### src/rtl/pulse_rate_calc.sv
// Beat-to-beat rate meter: times the inter-beat interval in ticks, converts it to BPM
// with a 16-cycle restoring divider and smooths the result over the last four beats.
module pulse_rate_calc #(
  parameter int CLK_HZ     = 100_000_000,
  parameter int TICK_HZ    = 1000,
  parameter int MIN_IBI_MS = 300,
  parameter int MAX_IBI_MS = 2000
) (
  input  logic       clk,
  input  logic       rst,
  input  logic       beat_in,
  output logic [7:0] bpm,
  output logic       bpm_valid,
  output logic       bpm_update,
  output logic       no_signal
);

  localparam int DIV = CLK_HZ / TICK_HZ;
  localparam int PW  = (DIV > 1) ? $clog2(DIV) : 1;
  localparam logic [11:0] MAX_IBI = 12'(MAX_IBI_MS);
  localparam logic [11:0] MIN_IBI = 12'(MIN_IBI_MS);

  typedef enum logic [1:0] {IDLE, MEASURE, DIVIDE, AVERAGE} state_t;

  state_t          state, state_nxt;
  logic [PW-1:0]   pre;
  logic            tick;
  logic [11:0]     ibi_cnt, ibi;
  logic [15:0]     dvd;
  logic [11:0]     rem;
  logic [7:0]      quo;
  logic [3:0]      div_cnt;
  logic            first_flag;
  logic [3:0][7:0] hist, hist_nxt;
  logic            start, accept, timeout;
  logic [12:0]     trial;
  logic            ge;
  logic [11:0]     diff;
  logic [9:0]      sum, sum_r;
  logic [7:0]      avg;

  assign tick = (pre == PW'(DIV - 1));

  always_comb begin
    state_nxt = state;
    start     = 1'b0;
    accept    = 1'b0;
    timeout   = 1'b0;
    case (state)
      IDLE:
        if (beat_in) begin
          start     = 1'b1;
          state_nxt = MEASURE;
        end
      MEASURE:
        if (ibi_cnt == MAX_IBI) begin
          timeout = 1'b1;
          // a beat landing on the timeout cycle restarts the train at once
          if (beat_in) begin
            start     = 1'b1;
            state_nxt = MEASURE;
          end else begin
            state_nxt = IDLE;
          end
        end else if (beat_in && ibi_cnt >= MIN_IBI) begin
          accept    = 1'b1;
          state_nxt = DIVIDE;
        end
      DIVIDE:  if (div_cnt == 4'd15) state_nxt = AVERAGE;
      AVERAGE: state_nxt = MEASURE;
      default: state_nxt = IDLE;
    endcase
  end

  // restoring step: remainder stays below ibi, so 12 bits plus the incoming bit suffice
  always_comb begin
    trial = {rem, dvd[15]};
    ge    = (trial >= {1'b0, ibi});
    diff  = trial[11:0] - ibi;
  end

  always_comb begin
    hist_nxt = first_flag ? {4{quo}} : {hist[2:0], quo};
    sum      = 10'(hist_nxt[0]) + 10'(hist_nxt[1]) + 10'(hist_nxt[2]) + 10'(hist_nxt[3]);
    sum_r    = sum + 10'd2;
    avg      = sum_r[9:2];
  end

  always_ff @(posedge clk) begin
    if (!rst) begin
      state      <= IDLE;
      pre        <= '0;
      ibi_cnt    <= '0;
      ibi        <= '0;
      dvd        <= '0;
      rem        <= '0;
      quo        <= '0;
      div_cnt    <= '0;
      hist       <= '0;
      first_flag <= 1'b1;
      bpm        <= '0;
      bpm_valid  <= 1'b0;
      bpm_update <= 1'b0;
      no_signal  <= 1'b1;
    end else begin
      state      <= state_nxt;
      bpm_update <= 1'b0;
      pre        <= tick ? '0 : pre + PW'(1);

      if (start || accept)             ibi_cnt <= '0;
      else if (tick && ibi_cnt != MAX_IBI) ibi_cnt <= ibi_cnt + 12'd1;

      if (start || timeout) first_flag <= 1'b1;

      if (timeout) begin
        bpm       <= '0;
        bpm_valid <= 1'b0;
        no_signal <= 1'b1;
      end

      if (accept) begin
        ibi     <= ibi_cnt;
        dvd     <= 16'd60000;
        rem     <= '0;
        quo     <= '0;
        div_cnt <= '0;
      end

      if (state == DIVIDE) begin
        rem     <= ge ? diff : trial[11:0];
        quo     <= {quo[6:0], ge};
        dvd     <= {dvd[14:0], 1'b0};
        div_cnt <= div_cnt + 4'd1;
      end

      if (state == AVERAGE) begin
        hist       <= hist_nxt;
        first_flag <= 1'b0;
        bpm        <= avg;
        bpm_valid  <= 1'b1;
        no_signal  <= 1'b0;
        bpm_update <= 1'b1;
      end
    end
  end

endmodule

### config.mk
export PLATFORM = asap7
export DESIGN_NAME = pulse_rate_calc
export DESIGN_NICKNAME = d
export VERILOG_FILES = /design/src/rtl/pulse_rate_calc.sv
export SDC_FILE = /design/constraint.sdc
export NUM_CORES = 1
export LEC_CHECK = 0
export BUFFER_PORTS_ARGS = -buffer_cell BUFx2_ASAP7_75t_R
export CORE_MARGIN = 1.5
export CORE_UTILIZATION = 37
export CORNER = TC
export DETAILED_ROUTE_END_ITERATION = 10
export GPL_TIMING_DRIVEN = 0
export PLACE_DENSITY = 0.54
export RECOVER_POWER = 50
export SLEW_MARGIN = 20
export SYNTH_ARGS = -nofsm -noshare
export SYNTH_HDL_FRONTEND = slang
export SYNTH_SLANG_ARGS = --single-unit
export TNS_END_PERCENT = 100
### constraint.sdc
# times in ps, capacitances in fF
create_clock -name clk -period 750 [get_ports clk]
set_input_delay 150 -clock clk [delete_from_list [all_inputs] [get_ports clk]]
set_output_delay 150 -clock clk [all_outputs]
set_load 3 [all_outputs]
After elaboration in Yosys (flattened, before gate mapping)
Cells that the tools add are included.
{"block": "totals", "regBits": 118, "input_bits": 3, "out_inout_bits": 11, "word_cells": 81}
{"block": "classes", "n_addsub": 8, "order_cmp": 2, "n_eq_ne": 10, "muxes": 33, "bitwise": 1, "reduce_logical": 11}
{"op": "2-to-1 mux 12 bit", "n": 3}
{"op": "2-to-1 mux 16 bit", "n": 2}
{"op": "2-to-1 mux 32 bit", "n": 1}
{"op": "2-to-1 mux 8 bit", "n": 4}
{"op": "adder 17 x 1 -> 17 bit, second input constant", "n": 1}
{"op": "equality test 17 bit, second input constant", "n": 1}
{"op": "2-to-1 mux 1 bit", "n": 15}
{"op": ">= comparator 13 x 12 -> 1 bit", "n": 1}
{"op": "adder 12 x 1 -> 12 bit, second input constant", "n": 1}
{"op": "equality test 12 x 11 -> 1 bit, second input constant", "n": 1}
{"op": ">= comparator 12 x 9 -> 1 bit, second input constant", "n": 1}
{"op": "inequality test 12 x 11 -> 1 bit, second input constant", "n": 1}
{"op": "subtractor 12 bit", "n": 1}
{"op": "adder 10 x 2 -> 10 bit, second input constant", "n": 1}
{"op": "adder 10 x 8 -> 10 bit", "n": 1}
{"op": "adder 9 x 8 -> 10 bit", "n": 1}
{"op": "adder 8 x 8 -> 9 bit", "n": 1}
{"op": "2-to-1 mux 2 bit", "n": 4}
{"op": "2-to-1 mux 4 bit", "n": 2}
{"op": "case mux 2 bit (4 select lines)", "n": 1}
{"op": "nonzero test 2 bit", "n": 3}
{"op": "adder 4 x 1 -> 4 bit, second input constant", "n": 1}
{"op": "equality test 2 bit, second input constant", "n": 2}
{"op": "equality test 4 bit, second input constant", "n": 1}
{"op": "10 further kinds", "n": 14}

Longest topological paths before layout
Gate-level depths: netlist (run 1).
{"block": "depth", "depth_word": 7, "depth_mapped": 15, "mapped_depth_nobuf": 14}

Worst setup path before layout (run 1)
Ideal clock, no wire load.
{"block": "synth_path", "kind": "reg2reg", "from": "reg first_flag", "to": "reg bpm[6]", "setup_time_ps": 20.4, "arrival_ps": 525.9, "required_ps": 729.6, "slack_ps": 203.7, "stages_incl_launch_ff": 15, "n_path_buf": 2, "period_less_slack_ps": 546.3, "cell_sequence": "DFFHQNx1 BUFx2 BUFx2 AOI21x1 FAx1 INVx1 FAx1 XNOR2x2 INVx1 OA211x2 AO21x1 OR3x1 MAJx2 XNOR2x2 AO32x1"}
{"element": "from (decl)", "line_no": "33", "rtl": "logic first_flag;"}
{"element": "from (signal assigned)", "line_no": "100", "rtl": "first_flag <= 1'b1;"}
{"element": "from (signal assigned)", "line_no": "113", "rtl": "if (start || timeout) first_flag <= 1'b1;"}
{"element": "from (signal assigned)", "line_no": "138", "rtl": "first_flag <= 1'b0;"}
{"element": "to (signal assigned)", "line_no": "139", "rtl": "bpm <= avg;"}
{"element": "to (decl)", "line_no": "12", "rtl": "output logic [7:0] bpm,"}

==> results.md, run 1 <==
- Status: completed
- Die height: between 15 and 20 um
- R2r startpoint: first_flag
- Final hold viol count: 0
- Clock skew: 6.43 ps
- Area occupied by multi-input gates: 52.0 sq um
- Max Slew Vio Count: 0
- Launching element type of the critical path: flop
- Int Pwr: 316 uW
- Comb pwr share: 0.018
- WL final: 1.79 mm
- CTS sink cnt: 114
- Sw frac: 0.230
- Seq/Total Area, Yosys: 0.360
- CP arrival: around 670 ps
- Total number of vias: 6319
- Vias in the first global route: between 5k and 6k
- Max clock buf depth: 2
- Pwr Density: roughly 4000 nW/um^2
- Post-DP HPWL: ~1.3 mm
- Tcrit/Tclk final: 0.792
- Initial drt markers: 137
- RSZ-0062 raised after global routing: no
- All-Layer GR Usage: 0.0638
- Cell chosen for the clock root: BUFx4
- Sw Pwr: 94.8 uW
- H-Tree Depth: 4
- Syn nets: 743
- Rel. slew slack: 0.625
- Post-Syn Area per Cell: 0.128 sq um
- FFs w/ async S/R, synth: 0
- Yosys reg bits: about 110
- Max-cap violations: 0
- CTS clk-pin slew, worst paths: 17 ps
- Wire per inst: 2.02 um
- Post-route ant nets: 0
- Ys Warns: 1
- Netlist cell types: 35
- Die Span X: 18.8 um
- Final hold slack: 53.8 ps
- I/O pins: 14
- Max Freq: around 1.7 GHz
- Required time of the critical path: 822 ps
- First-pass DRT Iterations: 4
- Sequential cell area: 33.2 sq um
- # DRC: 0
- CTS tree: done
- CP Capture Type: flop
- Number of CTS-inserted buffers: 17
- Routability cong.: 0.547
- Final Non-Filler Cells: 885
- Top_reg_cell synth: DFFHQNx1
- Worst-Margin Slew: 120 ps
- Post-CTS Setup Bufs: 0
- Placed insts: 853
- Area of the die: roughly 350 sq um
- Hold Crit Class: flop to flop
- Mapped Cells: between 700 and 800
- Clock Latency Late Sink: 86 ps
- Number of diodes: 0
- Min-Delay Startpoint: bpm_valid
- Worst Setup Path Type: flop to flop
- Hold buffers post-CTS: 0
- Initial Util: 0.374
- Routed vias/inst: 7.14
- P&R area growth vs syn: 10.9%
- Row Count: 58
- Fin nets: 775
- P_leak: 0.107 uW
- Total grt overflow: 0
- Critical path launch point: first_flag
- Post-layout min period: 594 ps
- Number of fill cells: 1202
- Share of cells above drive strength 1: 0.336
- Flop pwr share: 0.442
- First-pass GRT wire length: 2.92 mm
- Clk pwr share: 0.540
- Max VDD drop: 1.79 mV
- I/O Buffers: 13
- PostCTS Resize Cnt: 0
- Crit-path max FO: 10
- Synth Cell Area: 92.4 sq um
- Largest net degree at the start of global routing: 17
- Setup TNS: 0 ps
- Final Setup Violations: 0
- Core outline area: 247 sq um
## per-layer routing
layer | wire length, um | part of all wire | track usage
M2 | 772 | 0.43 | 0.151
M3 | 900 | 0.50 | 0.128
M4 | 83 | 0.046 | 0.0158
M5 | 36 | 0.020 | 0.0168
M6 | 0 | 0 | 0
M7 | 0 | 0 | 0
## state kept, by name, indices dropped and copies added (netlist names)
signal	cells
bpm_update	1
state	2
quo	8
pre	17
rem	12
hist	24
first_flag	1
ibi_cnt	12
bpm	8
bpm_valid	1
dvd	11
no_signal	1
ibi	12
div_cnt	4
## cell type report
cell class                 instances  area share
inverter                          95      0.0406
sequential                       114       0.324
timing repair buffer              13     0.00925
buffer                            41      0.0293
clock buffer                      21      0.0437
clock inverter                    11      0.0125
multi-input combinational        474       0.507
tap                              116      0.0330
## layout by cell type, fill, tap and decap left out, types with 30 or more instances in the layout
master    synthesis  layout
AND2x2           39      39
AND3x1           35      35
AO21x1           30      30
BUFx2            40      53
DFFHQNx1        114     114
INVx1            95      95
NAND2x1          61      61
OA211x2          50      50
OR3x1            41      41
## cells in the mapped netlist, types with 19 or more instances
| master | number | area share |
|---|---|---|
| DFFHQNx1 | 114 | 0.36 |
| INVx1 | 95 | 0.045 |
| NAND2x1 | 61 | 0.058 |
| OA211x2 | 50 | 0.063 |
| OR3x1 | 41 | 0.039 |
| BUFx2 | 40 | 0.032 |
| AND2x2 | 39 | 0.037 |
| AND3x1 | 35 | 0.033 |
| AO21x1 | 30 | 0.028 |
| NOR2x1 | 25 | 0.024 |
| XNOR2x2 | 25 | 0.043 |
| OA21x2 | 21 | 0.023 |
| AOI21x1 | 19 | 0.024 |
| OAI21x1 | 19 | 0.024 |
## critical path: stages (launching register included)
cell,delay [ps]
DFFHQNx1,58
BUFx2,38
BUFx2,46
AOI21x1,29
FAx1,84
FAx1,94
INVx1,29
NAND2x1,14
MAJx2,34
OA221x2,27
OR3x1,39
MAJx2,33
XNOR2x2,28
AO32x1,23
## stage by stage
stage          power (uW)  instance area [sq um]  setup WS [ps]  utilization
2_1_floorplan         193                   92.4            204            -
3_3_place_gp          195                   96.7            155        0.392
3_5_place_dp          195                   96.7            153        0.392
4_1_cts               413                    102            154        0.415
5_1_grt               420                    102            127        0.415
6_report              411                    102            156        0.415
## path summary, 6_finish.rpt
| check | endpoint | slack, ps | cells past startpoint |
|---|---|---|---|
| worst max register to register | bpm[6] | 156 | 13 |
| worst min-delay path | bpm_valid | 54 | 1 |
| worst max-delay path | bpm[6] | 156 | 13 |
| worst min register to register | bpm_valid | 54 | 1 |
## power groups by stage
stage | Combinational [uW] | Sequential, uW | Clock, uW
floorplan | 5.84 | 187 | 0
global placement | 7.47 | 188 | 0
detailed placement | 7.56 | 188 | 0
CTS | 7.58 | 182 | 224
global route | 7.90 | 181 | 231
finish | 7.51 | 182 | 222
## kinds of logic after synthesis
logic type,count (synthesis),share of synthesized area
DFF,114,0.360
adders and majority gates,22,0.0439
xor gates and xnor gates,35,0.0608
buffers and inverters,136,0.0775
AOI/OAI and AO/OA,179,0.226
and+or+nand+nor,238,0.232
Note: power is estimated with default switching activity, not from simulation.
==> run 2, diff against run 1 <==
--- a/config.mk
+++ b/config.mk
@@ -11,7 +11,7 @@
 export CORNER = TC
 export DETAILED_ROUTE_END_ITERATION = 10
 export GPL_TIMING_DRIVEN = 0
-export PLACE_DENSITY = 0.54
+export PLACE_DENSITY = 0.56
 export RECOVER_POWER = 50
 export SLEW_MARGIN = 20
 export SYNTH_ARGS = -nofsm -noshare
==> constraint.sdc (replaced) <==
# times in ps, capacitances in fF
create_clock -name clk -period 520 [get_ports clk]
set_input_delay 104 -clock clk [delete_from_list [all_inputs] [get_ports clk]]
set_output_delay 104 -clock clk [all_outputs]
set_load 3 [all_outputs]
==> run 2 against run 1 <==
The run now ends with setup timing unresolved. Critical path depth is 1 higher. First-iteration DRC count down 2.2%. Clock skew rose by 3.6 ps. Critical endpoint unchanged. Largest cell class unchanged. Largest power group unchanged.
==> results.md, run 2 (synthesis gave the netlist of run 1 again) <==
- P_leak: 0.113 uW (was 0.107 uW)
- I/O pins: 14 (unchanged)
- Max Freq: 1.83 GHz (was 1.68 GHz)
- Setup TNS: -74.0 ps (was 0 ps)
- Number of fill cells: 1205 (was 1202)
- Pre-CTS setup slack: -58.8 ps (was 153 ps)
- First-pass DRT Iterations: 4 (unchanged)
- Die height: 18.8 um (unchanged)
- Row Count: 58 (unchanged)
- Share of cells above drive strength 1: 0.344 (was 0.336)
- Vias in the first global route: 5899 (was 5953)
- Slowest stage delay, CP: 92 ps (was 94 ps)
- Largest regs: hist (24), pre (17) (unchanged)
- Max FFs per register: 24 (unchanged)
- Clock skew: 10.0 ps (was 6.43 ps)
- Reg with most FFs: hist (unchanged)
- Commonest non-fill, non-tap cell in the layout: DFFHQNx1 (unchanged)
- RSZ-0062 raised after global routing: yes (was no)
- Max clock buf depth: 2 (unchanged)
- Total grt overflow: 0 (unchanged)
- Number of CTS-inserted buffers: 17 (unchanged)
- Worst R2R Setup Slack: -27 ps (was 156 ps)
- Wire per inst: 1.98 um (was 2.02 um)
- I/O Buffers: 13 (unchanged)
- P&R area growth vs syn: 13.9% (was 10.9%)
- CP arrival: 615 ps (was 666 ps)
- Sequential cell area: 33.2 sq um (unchanged)
- CTS sink cnt: 114 (unchanged)
- Final hold viol count: 0 (unchanged)
- Wl on M2: 735 um (was 772 um)
- All-Layer GR Usage: 0.0629 (was 0.0638)
- Area of the die: 353 sq um (unchanged)
- Initial drt markers: 134 (was 137)
- Largest net degree at the start of global routing: 17 (unchanged)
- Post-route ant nets: 0 (unchanged)
- Required time of the critical path: 588 ps (was 822 ps)
- Initial Util: 0.374 (unchanged)
- Crit-path max FO: 6 (was 10)
- CTS tree: done (unchanged)
- WL final: 1.77 mm (was 1.79 mm)
- Number of buffers and inverters on the critical path: 3 (unchanged)
- First-pass GRT wire length: 2.86 mm (was 2.92 mm)
- Post-layout min period: 547 ps (was 594 ps)
- Delay-heaviest family, CP: adder cells (unchanged)
- Tcrit/Tclk final: 1.05 (was 0.792)
- Commonest non-fill, non-tap cells in the layout: DFFHQNx1 (114), INVx1 (94), NAND2x1 (61) (was DFFHQNx1 (114), INVx1 (95), NAND2x1 (61))
- H-Tree Depth: 4 (unchanged)
- Final Setup Violations: 5 (was 0)
- Rel. slew slack: 0.621 (was 0.625)
- Pwr Density: 6550 nW/um^2 (was 4010 nW/um^2)
- Failing checks: setup timing
- Status: finished, violations left (was completed)
- Die Span X: 18.8 um (unchanged)
- Launching element type of the critical path: flop (unchanged)
- CP Capture Type: flop (unchanged)
- Area occupied by multi-input gates: 52.1 sq um (was 52.0 sq um)
- M4 WL post-DR: 103 um (was 83 um)
- M3 WL post-DR: 895 um (was 900 um)
- Worst Setup Path Type: flop to flop (unchanged)
- Hold buffers post-CTS: 0 (unchanged)
- Routed vias/inst: 7.03 (was 7.14)
- Routability cong.: 0.544 (was 0.547)
- Clock Latency Late Sink: 88 ps (was 86 ps)
- Total chip power: 689 uW (was 411 uW)
- Post-DP HPWL: 1.30 mm (was 1.31 mm)
- Top sig layer: M5 (unchanged)
- CTS clk-pin slew, worst paths: 14 ps (was 17 ps)
- Design area: 105 sq um (was 102 sq um)
- Cell chosen for the clock root: BUFx4 (unchanged)
- Total number of vias: 6286 (was 6319)
- Number of diodes: 0 (unchanged)
- # DRC: 0 (unchanged)
- Cell Chain, Critical Path: INVx1 > BUFx6f > BUFx2 > AND2x2 > AO21x1 > FAx1 > FAx1 > AO21x1 > OAI22x1 > OA221x2 > OR3x1 > MAJx2 > XNOR2x2 > AO32x1 (was BUFx2 > BUFx2 > AOI21x1 > FAx1 > FAx1 > INVx1 > NAND2x1 > MAJx2 > OA221x2 > OR3x1 > MAJx2 > XNOR2x2 > AO32x1)
- Core outline area: 247 sq um (unchanged)
- Max Slew Vio Count: 0 (unchanged)
- Area after DPL: 96.9 sq um (was 96.7 sq um)
- Hold Crit Class: flop to flop (unchanged)
- Worst-Margin Slew: 121 ps (was 120 ps)
- Worst setup margin: -27.3 ps (was 156 ps)
- Max-cap violations: 0 (unchanged)
- Max VDD drop: 2.32 mV (was 1.79 mV)
- Slowest cell on the critical path: FAx1 (unchanged)
- Fin nets: 784 (was 775)
## run 2: final cells by class
class,instances,area share
plain buffers,41,0.0301
clock buffers,29,0.0679
clock inverters,3,0.00263
inverters,95,0.0396
multi-input cells,474,0.495
flip-flops and latches,114,0.316
well taps,116,0.0322
repair buffers,22,0.0164
## run 2: power breakdown
| part | switching [uW] | internal [uW] |
|---|---|---|
| Sequential | 0.789 | 262 |
| Combinational | 7.26 | 3.40 |
| Clock | 119 | 296 |
| Total | 127 | 561 |
## run 2: per-stage QoR
stage,cells,utilization,hold WS (ps)
finish,894,0.426,53.4
global route,894,0.426,55.6
CTS,894,0.426,54.7
detailed placement,853,0.392,54.8
global placement,853,0.392,52.9
floorplan,724,-,51.3
## run 2: path summary, 6_finish.rpt
check	endpoint	cells after the start	start
max	bpm[6]	14	first_flag
min	dvd[11]	1	dvd[10]
max reg2reg	bpm[6]	14	first_flag
min reg2reg	dvd[11]	1	dvd[10]
## run 2: repair_timing
action	CTS	global route
gates cloned	0	0
setup buffers	9	0
pin swaps	8	1
gates resized for setup	3	0
setup endpoints to repair	5	5
## run 2: routing by layer
layer / GRT usage / vias to the layer above
M1: - / 2522
M2: 0.145 / 3516
M3: 0.128 / 213
M4: 0.0179 / 35
M5: 0.0149 / 0
M6: 0 / 0
M7: 0 / -
